$ cat src/rtl/demux_slot_sequencer_pkg.sv
`default_nettype none
// ============================================================================
// Module   : demux_pkg
// Purpose  : Shared types, defaults and the next-enabled-channel search used
//            by the demux slot sequencer.
// Contents : state_t            - sequencer FSM states (IDLE, RUN)
//            NCH_DEFAULT        - default channel count (6)
//            SEL_W_DEFAULT      - default select width (3)
//            next_sel_t         - search result {idx, last}
//            find_next_enabled  - lowest set mask bit at or above a bound
// Revision : 1.0 - initial release
// ============================================================================
package demux_pkg;

  localparam int NCH_DEFAULT   = 6;
  localparam int SEL_W_DEFAULT = 3;
  // Widest supported channel count; the search runs on a zero-padded mask.
  localparam int MAX_CH        = 8;

  typedef enum logic [0:0] {
    ST_IDLE = 1'b0,
    ST_RUN  = 1'b1
  } state_t;

  // last=1 means no enabled channel exists at or above the search bound,
  // i.e. the channel just below the bound was the final one of the frame.
  typedef struct packed {
    logic [2:0] idx;
    logic       last;
  } next_sel_t;

  function automatic next_sel_t find_next_enabled(
    input logic [MAX_CH-1:0] mask,
    input logic [3:0]        from_idx
  );
    next_sel_t res;
    res.idx  = 3'd0;
    res.last = 1'b1;
    // Walk downward so the lowest qualifying index is the one left standing.
    for (int i = MAX_CH - 1; i >= 0; i--) begin
      if (mask[i] && (i >= int'(from_idx))) begin
        res.idx  = 3'(i);
        res.last = 1'b0;
      end
    end
    return res;
  endfunction

endpackage
`default_nettype wire

$ cat src/rtl/demux_slot_sequencer_if.sv
`default_nettype none
// ============================================================================
// Module   : demux_slot_sequencer_if
// Purpose  : Handshake and demux-drive bundle of the slot sequencer.
// Signals  : start, ch_en          - frame request and channel enable mask
//            in_valid, in_bit      - upstream serial bit (valid side)
//            in_ready              - sequencer accepts in_bit (ready side)
//            busy                  - frame in progress
//            sel, dout, dout_valid - registered demux select / data / strobe
//            frame_done            - strobe with the last bit of a frame
// Modports : master - frame/bit source and output observer
//            slave  - the sequencer itself
// Revision : 1.0 - initial release
// ============================================================================
interface demux_slot_sequencer_if #(
  parameter int NCH  = 6,
  parameter int SELW = 3
);
  logic            start;
  logic [NCH-1:0]  ch_en;
  logic            in_valid;
  logic            in_bit;
  logic            in_ready;
  logic            busy;
  logic [SELW-1:0] sel;
  logic            dout;
  logic            dout_valid;
  logic            frame_done;

  modport master (
    output start, ch_en, in_valid, in_bit,
    input  in_ready, busy, sel, dout, dout_valid, frame_done
  );

  modport slave (
    input  start, ch_en, in_valid, in_bit,
    output in_ready, busy, sel, dout, dout_valid, frame_done
  );
endinterface
`default_nettype wire

$ cat src/rtl/demux_slot_sequencer_priority_next_sel.sv
`default_nettype none
// ============================================================================
// Module   : priority_next_sel
// Purpose  : Combinational finder of the lowest enabled channel at or above
//            a bound. Bound 0 gives the first channel of a new frame; bound
//            ptr+1 gives the channel following ptr.
// Ports    : mask     in  NCH    channel enable mask
//            from_idx in  SELW+1 lowest index considered (may equal NCH)
//            idx      out SELW   found channel index (0 when none)
//            last     out 1      no enabled channel at or above from_idx
// Revision : 1.0 - initial release
// ============================================================================
module priority_next_sel
  import demux_pkg::*;
#(
  parameter int NCH  = NCH_DEFAULT,
  parameter int SELW = SEL_W_DEFAULT
) (
  input  wire  [NCH-1:0]  mask,
  input  wire  [SELW:0]   from_idx,
  output logic [SELW-1:0] idx,
  output logic            last
);

  next_sel_t w_res;

  always_comb begin
    w_res = find_next_enabled(MAX_CH'(mask), 4'(from_idx));
    idx   = SELW'(w_res.idx);
    last  = w_res.last;
  end

endmodule
`default_nettype wire

$ cat src/rtl/demux_slot_sequencer.sv
`default_nettype none
// ============================================================================
// Module   : demux_slot_sequencer
// Purpose  : Distributes a serial bit stream round-robin over the enabled
//            outputs of a 1:NCH demultiplexer, one frame per start request,
//            driving the demux select and data as a registered aligned pair.
// Ports    : clk  in  1  system clock (rising edge)
//            rst  in  1  asynchronous active-high reset
//            bus  slave modport of demux_slot_sequencer_if:
//                   start, ch_en, in_valid, in_bit        (in)
//                   in_ready, busy, sel, dout,
//                   dout_valid, frame_done                (out)
// Revision : 1.0 - initial release
// ============================================================================
module demux_slot_sequencer
  import demux_pkg::*;
#(
  parameter int NCH  = NCH_DEFAULT,
  parameter int SELW = SEL_W_DEFAULT
) (
  input wire clk,
  input wire rst,
  demux_slot_sequencer_if.slave bus
);

  state_t          r_state;
  state_t          w_state_next;
  logic [NCH-1:0]  r_mask;
  logic [SELW-1:0] r_ptr;
  logic [SELW-1:0] r_sel;
  logic            r_dout;
  logic            r_dout_valid;
  logic            r_frame_done;
  logic            r_busy;

  logic            w_run;
  logic            w_accept;
  logic            w_start_ok;
  logic [NCH-1:0]  w_srch_mask;
  logic [SELW:0]   w_srch_from;
  logic [SELW-1:0] w_srch_idx;
  logic            w_srch_last;

  assign w_run      = (r_state == ST_RUN);
  assign w_accept   = w_run & bus.in_valid;
  assign w_start_ok = ~w_run & bus.start & (|bus.ch_en);

  // One finder serves both phases: in IDLE it looks for the first channel of
  // the incoming mask, in RUN for the channel after ptr in the latched mask.
  assign w_srch_mask = w_run ? r_mask : bus.ch_en;
  assign w_srch_from = w_run ? ({1'b0, r_ptr} + (SELW+1)'(1)) : '0;

  priority_next_sel #(
    .NCH  (NCH),
    .SELW (SELW)
  ) u_next_sel (
    .mask     (w_srch_mask),
    .from_idx (w_srch_from),
    .idx      (w_srch_idx),
    .last     (w_srch_last)
  );

  always_ff @(posedge clk or posedge rst) begin
    if (rst) begin
      r_state <= ST_IDLE;
    end else begin
      r_state <= w_state_next;
    end
  end

  always_comb begin
    w_state_next = r_state;
    case (r_state)
      ST_IDLE: if (w_start_ok) w_state_next = ST_RUN;
      // In RUN, "last" means nothing enabled above ptr: this accept ends it.
      ST_RUN:  if (w_accept && w_srch_last) w_state_next = ST_IDLE;
      default: w_state_next = ST_IDLE;
    endcase
  end

  always_ff @(posedge clk or posedge rst) begin
    if (rst) begin
      r_mask       <= '0;
      r_ptr        <= '0;
      r_sel        <= '0;
      r_dout       <= 1'b0;
      r_dout_valid <= 1'b0;
      r_frame_done <= 1'b0;
      r_busy       <= 1'b0;
    end else begin
      r_busy <= (w_state_next == ST_RUN);

      if (w_start_ok) begin
        r_mask <= bus.ch_en;
        r_ptr  <= w_srch_idx;
      end

      if (w_accept) begin
        r_sel        <= r_ptr;
        r_dout       <= bus.in_bit;
        r_dout_valid <= 1'b1;
        r_frame_done <= w_srch_last;
        if (!w_srch_last) begin
          r_ptr <= w_srch_idx;
        end
      end else begin
        // Data forced low keeps every demux output low between bits;
        // sel is left alone so the select lines do not toggle needlessly.
        r_dout       <= 1'b0;
        r_dout_valid <= 1'b0;
        r_frame_done <= 1'b0;
      end
    end
  end

  assign bus.in_ready   = w_run;
  assign bus.busy       = r_busy;
  assign bus.sel        = r_sel;
  assign bus.dout       = r_dout;
  assign bus.dout_valid = r_dout_valid;
  assign bus.frame_done = r_frame_done;

endmodule
`default_nettype wire

$ cat src/flat_wrapper.sv
// flat-port wrapper written by rule: the top's interface ports become plain ports
module demux_slot_sequencer_flat import demux_pkg::*;
#(
  parameter int NCH  = NCH_DEFAULT,
  parameter int SELW = SEL_W_DEFAULT
)
  (clk, rst, bus_start, bus_ch_en, bus_in_valid, bus_in_bit, bus_in_ready, bus_busy, bus_sel, bus_dout, bus_dout_valid, bus_frame_done);
  demux_slot_sequencer_if #(.NCH(NCH), .SELW(SELW)) bus_i ();
  input wire clk;
  input wire rst;
  input wire logic [$bits(bus_i.start)-1:0] bus_start;
  input wire logic [$bits(bus_i.ch_en)-1:0] bus_ch_en;
  input wire logic [$bits(bus_i.in_valid)-1:0] bus_in_valid;
  input wire logic [$bits(bus_i.in_bit)-1:0] bus_in_bit;
  output wire logic [$bits(bus_i.in_ready)-1:0] bus_in_ready;
  output wire logic [$bits(bus_i.busy)-1:0] bus_busy;
  output wire logic [$bits(bus_i.sel)-1:0] bus_sel;
  output wire logic [$bits(bus_i.dout)-1:0] bus_dout;
  output wire logic [$bits(bus_i.dout_valid)-1:0] bus_dout_valid;
  output wire logic [$bits(bus_i.frame_done)-1:0] bus_frame_done;
  assign bus_i.start = bus_start;
  assign bus_i.ch_en = bus_ch_en;
  assign bus_i.in_valid = bus_in_valid;
  assign bus_i.in_bit = bus_in_bit;
  assign bus_in_ready = bus_i.in_ready;
  assign bus_busy = bus_i.busy;
  assign bus_sel = bus_i.sel;
  assign bus_dout = bus_i.dout;
  assign bus_dout_valid = bus_i.dout_valid;
  assign bus_frame_done = bus_i.frame_done;
  demux_slot_sequencer #(.NCH(NCH), .SELW(SELW)) u_core (.clk(clk), .rst(rst), .bus(bus_i));
endmodule
$ cat config.mk
export PLATFORM = ihp-sg13g2
export DESIGN_NAME = demux_slot_sequencer_flat
export DESIGN_NICKNAME = d
export VERILOG_FILES = /design/src/rtl/demux_slot_sequencer_pkg.sv /design/src/rtl/demux_slot_sequencer_if.sv /design/src/rtl/demux_slot_sequencer_priority_next_sel.sv /design/src/rtl/demux_slot_sequencer.sv /design/src/flat_wrapper.sv
export SDC_FILE = /design/constraint.sdc
export NUM_CORES = 1
export LEC_CHECK = 0
export ABC_CLOCK_PERIOD_IN_PS = 1450
export BUFFER_PORTS_ARGS = -buffer_cell sg13g2_buf_4
export CAP_MARGIN = 20
export CORE_AREA = 20 20 83 86
export CTS_BUF_LIST = sg13g2_buf_4
export CTS_CLUSTER_DIAMETER = 40
export DETAILED_ROUTE_END_ITERATION = 8
export DIE_AREA = 0 0 103 106
export PLACE_DENSITY = 0.55
export SYNTH_ARGS = -nofsm -noshare
export SYNTH_HDL_FRONTEND = slang
export SYNTH_SLANG_ARGS = --single-unit
$ cat constraint.sdc
create_clock -name clk -period 1.45 [get_ports clk]
set_clock_uncertainty 0.1 [all_clocks]
set_input_delay 0.145 -clock clk [delete_from_list [all_inputs] [get_ports clk]]
set_output_delay 0.145 -clock clk [all_outputs]
set_load 0.005 [all_outputs]
==> impl_metrics.py, run 1 <==
metrics = {
    "outcome": {
        "run_status": "completed",
    },
    "cts": {
        "cts.clk_slew.worst_paths_ps": 40,
        "clock_sinks": 15,
        "root_buffer": "buf_4",
        "htree_levels": 2,
        "clkLatencyLatePin_ps": 190,
        "ctsLongestPathBuffers": 2,
        "cts_made_buffers": 5,
        "cts_setup_buffers": 0,
        "cts_tree": "built",
    },
    "floorplan": {
        "rows": 16,
        "taps": 0,
        "die_y_um": 106,
        "io_pins": 19,
        "start_util": 0.374,
        "core-area_sq_um": 3770,
        "dieWidth_um": 103,
        "dieArea_sq_um": 10900,
    },
    "worst_setup_path": {
        "worstPathArrival_ps": 1300,
        "r2r_setup_slack_ps": 130,
        "ff2ff_path_depth": 5,
        "cp_num_buf_inv": 1,
        "crit_family": "compound AO/OA/AOI/OAI gates",
        "cp_cell_sequence": "inv_1, a221oi_1, nand4_1, a21oi_1, a21o_1",
        "slowest_stage": "nand4_1",
        "cp-end-kind": "flop",
        "cp_slowest_stage_delay_ps": 280,
        "rr_startpoint": "u_core.bus.in_ready",
        "cp.required_ps": 1420,
        "r2r_end": "u_core.r_ptr[0]",
        "path_class": "flop to flop",
        "worstPathMaxFanout": 7,
        "cp-start-kind": "flop",
    },
    "power": {
        "cellPowerDensity_nw_per_um2": 954,
        "ir_drop_v": 0.00542,
        "p_leak_nw": 136,
        "power_mw": 1.68,
    },
    "route": {
        "wirelength_um": 2630,
        "drtPass1Iterations": 4,
        "num_vias": 667,
        "ant_nets": 0,
        "initialDrtViolationCount": 39,
        "drc": 0,
        "vias_per_cell": 6.23,
        "wl_per_cell_um": 24.6,
    },
    "global_route": {
        "grt_antenna_before_repair": 0,
        "grt_overflow": 0,
        "grt_pass1_vias": 691,
        "grt_max_degree": 9,
        "grt.metal4_usage": 0,
        "grt_pass1_wl_um": 4330,
        "use_metal3": 0.0596,
        "grt_usage": 0.0381,
        "metal2_usage": 0.0984,
        "busiest_layer": "Metal2",
    },
    "sta": {
        "report.final.hold_viol_count": 0,
        "timing.hold.ws_ps": 59.8,
        "fin_setup_tns_ps": 0,
        "drv_fanout": 0,
        "max_slew_margin": 0.893,
        "setup_slack_ps": 127,
        "finalCritPeriodShare": 0.912,
        "worst_slew_pin_slew_ps": 269,
        "slew_violations": 0,
        "grt_setup_unrepaired": "no",
        "setup_viol": 0,
        "fmax_mhz": 756,
        "period_needed_ps": 1320,
    },
    "synth": {
        "synth_top_cell_area_share": 0.521,
        "syn_avg_cell_area_sq_um": 17.6,
        "synthFlopType": "dfrbpq_1",
        "synth_cells": 80,
        "syn-num-nets": 91,
        "ys_seq_area_frac": 0.521,
        "synthTopCellsByCount": "15 x dfrbpq_1, 7 x inv_1, 6 x mux2_1, 6 x o21ai_1",
        "ys_ff_latch": 15,
        "yosysMostFrequentCell": "dfrbpq_1",
        "yosysWarnings": 1,
        "synthTopCellsByArea": "dfrbpq_1 52%, mux2_1 7.7%, a221oi_1 4.1%",
        "ys_types": 24,
        "syn-cell-area_sq_um": 1410,
        "yosys.area.top_type": "dfrbpq_1",
    },
    "layout": {
        "final_core_util": 0.467,
        "layoutNonFillerInstCount": 107,
        "fillers": 231,
        "postLayoutCellArea_sq_um": 1760,
        "final_layout_size_suffix_gt1_frac": 0.224,
        "fin_nets": 119,
        "area_delta_synth_final_pct": 24.9,
        "num_antenna_cells": 0,
    },
    "placement": {
        "dpl.cell_count": 100,
        "dp.final_hpwl_um": 2070,
        "dp_slack_ps": 180,
        "io_buffer_count": 18,
        "post_dp_cell_area_sq_um": 1670,
        "gp_congestion": 0.485,
    },
    "run": {
        "drv_cap": 0,
    },
    "min_path": {
        "hold_path_class": "input port to flop",
        "hp-start": "bus_ch_en[1]",
        "hold_depth": 2,
        "whs_endpoint": "u_core.r_mask[1]",
    },
}
-- worst register-to-register path: stages (launching register included) --
cell and delay (ps):
dfrbpq_1 240, inv_1 110, a221oi_1 240, nand4_1 280, a21oi_1 130, a21o_1 120
-- registers in the layout, summed over array words and instances (netlist names) --
| register | flops |
|---|---|
| u_core.bus.dout | 1 |
| u_core.bus.dout_valid | 1 |
| u_core.bus.frame_done | 1 |
| u_core.bus.in_ready | 1 |
| u_core.bus.sel | 3 |
| u_core.r_mask | 5 |
| u_core.r_ptr | 3 |
-- power by group --
part | internal, mW | switching, mW
Sequential | 0.803 | 0.0723
Combinational | 0.302 | 0.275
Clock | 0.128 | 0.101
-- routing by layer --
layer,vias to the layer above,wire [um]
Metal1,353,-
Metal3,14,1200
Metal5,-,0
Metal2,300,1390
Metal4,0,38
-- worst max path at each step --
stage | end | slack, ps | cells past startpoint | start
after floorplan | u_core.r_ptr[0] | 350 | 5 | u_core.bus.in_ready
after global placement | u_core.bus.in_ready | 160 | 5 | u_core.bus.in_ready
after detailed placement | u_core.bus.in_ready | 180 | 5 | u_core.bus.in_ready
after CTS | u_core.bus.in_ready | 170 | 5 | u_core.bus.in_ready
after global routing | u_core.bus.in_ready | 1 | 5 | u_core.bus.in_ready
final | u_core.r_ptr[0] | 130 | 5 | u_core.bus.in_ready
-- logic make-up after synthesis --
group	count (synthesis)	share of synthesized area
muxes	6	0.0771
AOI/OAI and AO/OA	18	0.141
buffers and inverters	10	0.0553
DFF	15	0.521
and+or+nand+nor	31	0.206
-- layout by cell type (no fill, tap or decap), types with 2 or more instances in the layout --
cell,instances
a221oi_1,4
nand2_1,4
o21ai_1,6
nor2b_1,4
buf_1,5
a21o_1,3
nor2_1,3
nor3_1,3
a22oi_1,2
buf_4,23
nand4_1,3
nand2b_1,4
and2_1,4
inv_1,8
mux2_1,6
a21oi_1,3
dfrbpq_1,15
-- area by class of cell --
cell class | instances | area (sq um) | area share
Timing Repair Buffer | 24 | 314 | 0.178
Inverter | 7 | 38.1 | 0.0216
Sequential cell | 15 | 735 | 0.417
Multi-Input combinational cell | 55 | 599 | 0.340
Clock buffer | 5 | 72.6 | 0.0412
Clock inverter | 1 | 5.44 | 0.00309
-- repair_timing --
| action | CTS | global route |
|---|---|---|
| hold buffers | 0 | 1 |
| resized for setup | 0 | 0 |
| hold endpoints to repair | 0 | 1 |
(Power assumes the default switching activity.)
==> inputs of run 2 (changes only) <==
ABC_AREA = 1   (was not set)
PLACE_DENSITY = 0.58   (was 0.55)
==> run 2 against run 1 <==
Setup slack better by 120 ps; first-iteration DRC count up 7.7%; sequential power about the same; via count up 8.8%; core utilization up 2.6 points; critical endpoint is now u_core.bus.in_ready; largest cell class unchanged.
==> impl_metrics.py, run 2 <==
metrics = {
    "floorplan": {
        "dieArea_sq_um": 10900,
        "core-area_sq_um": 3770,
        "die_y_um": 106,
        "rows": 16,
        "dieWidth_um": 103,
        "taps": 0,
        "start_util": 0.410,
        "io_pins": 19,
    },
    "cts": {
        "root_buffer": "buf_4",
        "cts.clk_slew.worst_paths_ps": 40,
        "clkLatencyLatePin_ps": 180,
        "cts_tree": "built",
        "htree_levels": 2,
        "cts_setup_buffers": 0,
        "ctsLongestPathBuffers": 2,
        "cts_made_buffers": 5,
        "hold_buffers": 0,
        "post_cts_resized": 0,
        "clock_sinks": 15,
    },
    "synth": {
        "synth_cells": 110,
        "synthTopCellsByCount": "31 x nand2_1, 15 x dfrbpq_1, 13 x inv_1, 13 x nor2_1, 9 x a21oi_1",
        "ys_seq_area_frac": 0.475,
        "syn-cell-area_sq_um": 1550,
        "yosysMostFrequentCell": "nand2_1",
        "ys_ff_latch": 15,
        "yosys.area.top_type": "dfrbpq_1",
        "synthFlopType": "dfrbpq_1",
        "yosysWarnings": 1,
        "synth_top_cell_area_share": 0.475,
        "ys_types": 19,
        "syn_avg_cell_area_sq_um": 14.1,
        "synthTopCellsByArea": "dfrbpq_1 47%, nand2_1 15%, nor2_1 6.1%",
        "syn-num-nets": 121,
    },
    "power": {
        "cellPowerDensity_nw_per_um2": 948,
        "power_mw": 1.77,
        "p_leak_nw": 127,
        "ir_drop_v": 0.00790,
    },
    "global_route": {
        "grt_pass1_wl_um": 4810,
        "busiest_layer": "Metal2",
        "grt_antenna_before_repair": 0,
        "grt_max_degree": 9,
        "grt_overflow": 0,
        "use_metal3": 0.0658,
        "grt.metal4_usage": 0,
        "grt_pass1_vias": 812,
        "metal2_usage": 0.109,
        "grt_usage": 0.0420,
    },
    "worst_setup_path": {
        "ff2ff_path_depth": 8,
        "worstPathMaxFanout": 8,
        "startpoint": "u_core.bus.in_ready",
        "cp-start-kind": "flop",
        "path_class": "flop to flop",
        "rr_startpoint": "u_core.bus.in_ready",
        "cp.required_ps": 1410,
        "cp-end-kind": "flop",
        "worstPathArrival_ps": 1160,
    },
    "sta": {
        "setup_viol": 0,
        "report.final.hold_viol_count": 0,
        "slew_violations": 0,
        "finalCritPeriodShare": 0.829,
        "drv_fanout": 0,
        "worst_slew_pin_slew_ps": 214,
        "max_slew_margin": 0.915,
        "setup_slack_ps": 248,
        "period_needed_ps": 1200,
        "fin_setup_tns_ps": 0,
        "fmax_mhz": 832,
        "grt_setup_unrepaired": "no",
    },
    "route": {
        "drc": 0,
        "wl_per_cell_um": 20.5,
        "drtPass1Iterations": 4,
        "ant_nets": 0,
        "num_vias": 726,
        "wirelength_um": 2790,
        "vias_per_cell": 5.34,
        "initialDrtViolationCount": 42,
    },
    "placement": {
        "post_dp_cell_area_sq_um": 1790,
        "dp_slack_ps": 275,
        "gp_congestion": 0.475,
        "io_buffer_count": 18,
        "dp.final_hpwl_um": 2230,
    },
    "min_path": {
        "hp-start": "bus_in_bit",
        "hold_depth": 2,
        "hold_path_class": "input port to flop",
    },
    "layout": {
        "final_common_cell": "nand2_1",
        "largest_reg_flops": 5,
        "postLayoutCellArea_sq_um": 1860,
        "final_core_util": 0.494,
        "final_layout_size_suffix_gt1_frac": 0.243,
        "num_antenna_cells": 0,
        "final_cell_mix": "31 x nand2_1, 23 x buf_4, 15 x dfrbpq_1, 14 x inv_1, 13 x nor2_1",
        "area_delta_synth_final_pct": 20.4,
        "max_flop_register": "u_core.r_mask",
        "fin_nets": 148,
    },
    "outcome": {
        "run_status": "completed",
    },
    "run": {
        "drv_cap": 0,
    },
}
[run 2: changes by cell type in the layout (fill, tap and decap cells not counted), sizes merged, moves of 4 or more]
cell / delta
mux2: -5
and2: -4
inv: +7
nor2b: +5
a21oi: +7
nand3: +6
nand2: +28
nor2: +11
a221oi: -4
[run 2: cell type report]
| class | count | area, sq um |
|---|---|---|
| multi-input cells | 78 | 662 |
| repair buffers | 23 | 299 |
| inverters | 14 | 88.9 |
| flip-flops and latches | 15 | 735 |
| fillers | 236 | 1910 |
| clock buffers | 5 | 72.6 |
| clock inverters | 1 | 5.44 |
[run 2: worst paths after layout]
kind                                              end  slack, ps
worst max-delay path              u_core.bus.in_ready        250
worst min-delay path                  u_core.bus.dout         20
worst max register to register    u_core.bus.in_ready        250
worst min register to register      u_core.bus.sel[2]        200
max in group asynchronous             u_core.bus.dout        790
min in group asynchronous       u_core.bus.dout_valid        240
[run 2: critical path: stages (launching register included)]
cell and delay [ps]:
dfrbpq_1 310, inv_8 60, nand2_1 50, nor2b_1 160
nand2_2 90, nor2b_2 60, nand3_1 120, nand2_1 60
nand2_1 70
[run 2: routing by layer]
metal,vias up,wire length (um),share of wire
Metal5,-,0,0
Metal4,0,53,0.019
Metal3,7,1260,0.45
Metal2,316,1470,0.53
Metal1,403,-,-
[run 2: power by group]
| group | internal (mW) | switching (mW) |
|---|---|---|
| Sequential | 0.792 | 0.0870 |
| Combinational | 0.319 | 0.341 |
| Clock | 0.128 | 0.0993 |
| Total | 1.24 | 0.528 |
[run 2: cells by family (layout without fill, tap and decap cells)]
group                  Yosys count  in the layout  synth area share
DFF                             15             15             0.475
and+or+nand+nor                 64             64             0.336
AOI/OAI and AO/OA               13             13            0.0797
muxes                            1              1            0.0117
buffers and inverters           17             43            0.0973
[run 2: stage by stage]
| stage | hold WS [ps] | std cells |
|---|---|---|
| global route | 4.48 | 136 |
| finish | 16.3 | 136 |
| detailed placement | 186 | 130 |
| global placement | 186 | 130 |
| floorplan | 135 | 110 |
| CTS | 10.9 | 136 |
==> inputs of run 3 (changes only) <==
ABC_CLOCK_PERIOD_IN_PS = 1200   (was 1450)
clock period = 1.2 ns   (was 1.45 ns; I/O delays follow)
==> run 3 against run 2 <==
Register-to-register slack worse by 120 ps; first-iteration DRC count is the same; combinational power grew 22%; critical path depth did not move; largest power group unchanged.
==> impl_metrics.py, run 3 (synthesis results as in run 2) <==
metrics = {
    "global_route": {
        "grt_max_degree": 9,
        "grt_usage": 0.0408,
        "grt_pass1_vias": 794,
        "grt_overflow": 0,
        "grt_antenna_before_repair": 0,
        "grt_pass1_wl_um": 4810,
    },
    "placement": {
        "post_dp_cell_area_sq_um": 1800,
        "io_buffer_count": 18,
        "dp_slack_ps": 75.8,
        "dp.final_hpwl_um": 2230,
        "dpl.cell_count": 131,
        "gp_congestion": 0.476,
    },
    "sta": {
        "period_needed_ps": 1070,
        "report.final.hold_viol_count": 0,
        "drv_fanout": 0,
        "worst_slew_pin_slew_ps": 185,
        "fmax_mhz": 933,
        "grt_setup_unrepaired": "no",
        "timing.hold.ws_ps": 19.3,
        "setup_slack_ps": 128,
        "slew_violations": 0,
        "finalCritPeriodShare": 0.893,
        "max_slew_margin": 0.926,
        "fin_setup_tns_ps": 0,
        "setup_viol": 0,
    },
    "layout": {
        "largest_reg_flops": 5,
        "area_delta_synth_final_pct": 22.9,
        "final_cell_mix": "31 x nand2_1, 24 x buf_4, 14 x inv_1, 14 x dfrbpq_1, 13 x nor2_1",
        "postLayoutCellArea_sq_um": 1900,
        "final_layout_size_suffix_gt1_frac": 0.268,
        "final_common_cell": "nand2_1",
        "max_flop_register": "u_core.r_mask",
        "final_core_util": 0.504,
        "fin_nets": 150,
        "layoutNonFillerInstCount": 138,
        "num_antenna_cells": 0,
    },
    "route": {
        "initialDrtViolationCount": 42,
        "drtPass1Iterations": 4,
        "vias_per_cell": 5.07,
        "wl_per_cell_um": 19.8,
        "ant_nets": 0,
        "drc": 0,
        "wirelength_um": 2730,
        "num_vias": 700,
    },
    "worst_setup_path": {
        "crit_top_cell": "nor2b_2",
        "worstPathMaxFanout": 8,
        "cp-start-kind": "flop",
        "worstPathArrival_ps": 1040,
        "cp-end-kind": "flop",
        "r2r_end": "u_core.bus.in_ready",
        "ff2ff_path_depth": 8,
        "cp_cell_sequence": "inv_8, nor2_2, nor2b_2, nor2b_2, nor2b_2, nand3_1, nand2_1, nand2_1",
        "cp.required_ps": 1170,
        "cp_slowest_stage_delay_ps": 240,
        "path_class": "flop to flop",
        "rr_startpoint": "u_core.bus.in_ready",
        "r2r_setup_slack_ps": 130,
        "slowest_stage": "dfrbpq_2",
    },
    "outcome": {
        "run_status": "completed",
    },
    "run": {
        "drv_cap": 0,
    },
    "cts": {
        "cts_made_buffers": 5,
        "cts.clk_slew.worst_paths_ps": 40,
        "clkLatencyLatePin_ps": 180,
        "cts_setup_buffers": 0,
        "ctsLongestPathBuffers": 2,
        "htree_levels": 2,
        "cts_tree": "built",
        "clock_sinks": 15,
        "root_buffer": "buf_4",
    },
    "floorplan": {
        "rows": 16,
        "die_y_um": 106,
        "dieArea_sq_um": 10900,
        "core-area_sq_um": 3770,
        "dieWidth_um": 103,
        "io_pins": 19,
        "start_util": 0.410,
        "taps": 0,
    },
    "min_path": {
        "hold_path_class": "input port to flop",
        "whs_endpoint": "u_core.r_mask[1]",
        "hold_depth": 3,
        "hp-start": "bus_ch_en[1]",
    },
    "power": {
        "power_mw": 2.14,
        "p_seq_frac": 0.497,
        "power_frac_clock": 0.127,
        "combPwrFrac": 0.376,
        "ir_drop_v": 0.00415,
        "p_leak_nw": 125,
        "cellPowerDensity_nw_per_um2": 1130,
        "swShare": 0.295,
        "p_int_mw": 1.51,
        "switchingPower_uw": 633,
    },
}
run 3: cell count changes in the layout (fill, tap and decap cells not counted), sizes merged:
| cell | previous run | this run |
|---|---|---|
| dlygate4sd3 | 0 | 1 |
| buf | 28 | 29 |
run 3: cell type report:
| class | count | area [sq um] |
|---|---|---|
| multi-input combinational | 78 | 666 |
| fill | 239 | 1870 |
| timing repair buffer | 25 | 332 |
| clock buffer | 5 | 72.6 |
| clock inverter | 1 | 5.44 |
| inverter | 14 | 88.9 |
| sequential | 15 | 737 |
run 3: worst max-delay path: cells and delay by family, from the launching register on:
kind	cells	cell delay (ps)
buf+inv	1	40
simple gates	7	560
flops	1	240
run 3: power groups by stage:
stage	clock network, mW	registers (mW)	logic, mW
detailed placement	0	1.07	0.801
CTS	0.283	1.06	0.808
floorplan	0	1.03	0.631
finish	0.273	1.06	0.805
global placement	0	1.07	0.806
global route	0.306	1.09	0.919
run 3: worst max-delay path by stage:
stage                                    from                  end  slack (ps)  cells after the start
after floorplan           u_core.bus.in_ready  u_core.bus.in_ready         170                      9
after global placement    u_core.bus.in_ready  u_core.bus.in_ready          70                      8
after detailed placement  u_core.bus.in_ready  u_core.bus.in_ready          80                      8
after CTS                 u_core.bus.in_ready      u_core.r_ptr[2]          50                      6
after global routing      u_core.bus.in_ready      u_core.r_ptr[2]           7                      6
final                     u_core.bus.in_ready  u_core.bus.in_ready         130                      8
run 3: routing by layer:
| metal | up-vias | global-route usage | routed length, um |
|---|---|---|---|
| Metal4 | 0 | 0 | 10 |
| Metal2 | 286 | 0.109 | 1570 |
| Metal5 | - | 0 | 0 |
| Metal1 | 410 | - | - |
| Metal3 | 4 | 0.0616 | 1150 |
run 3: what timing repair did:
| item | in CTS | in global routing |
|---|---|---|
| endpoints found under the hold margin | 1 | 0 |
| gates resized for setup | 0 | 2 |
| hold buffers | 1 | 0 |
| endpoints found under the setup margin | 0 | 7 |
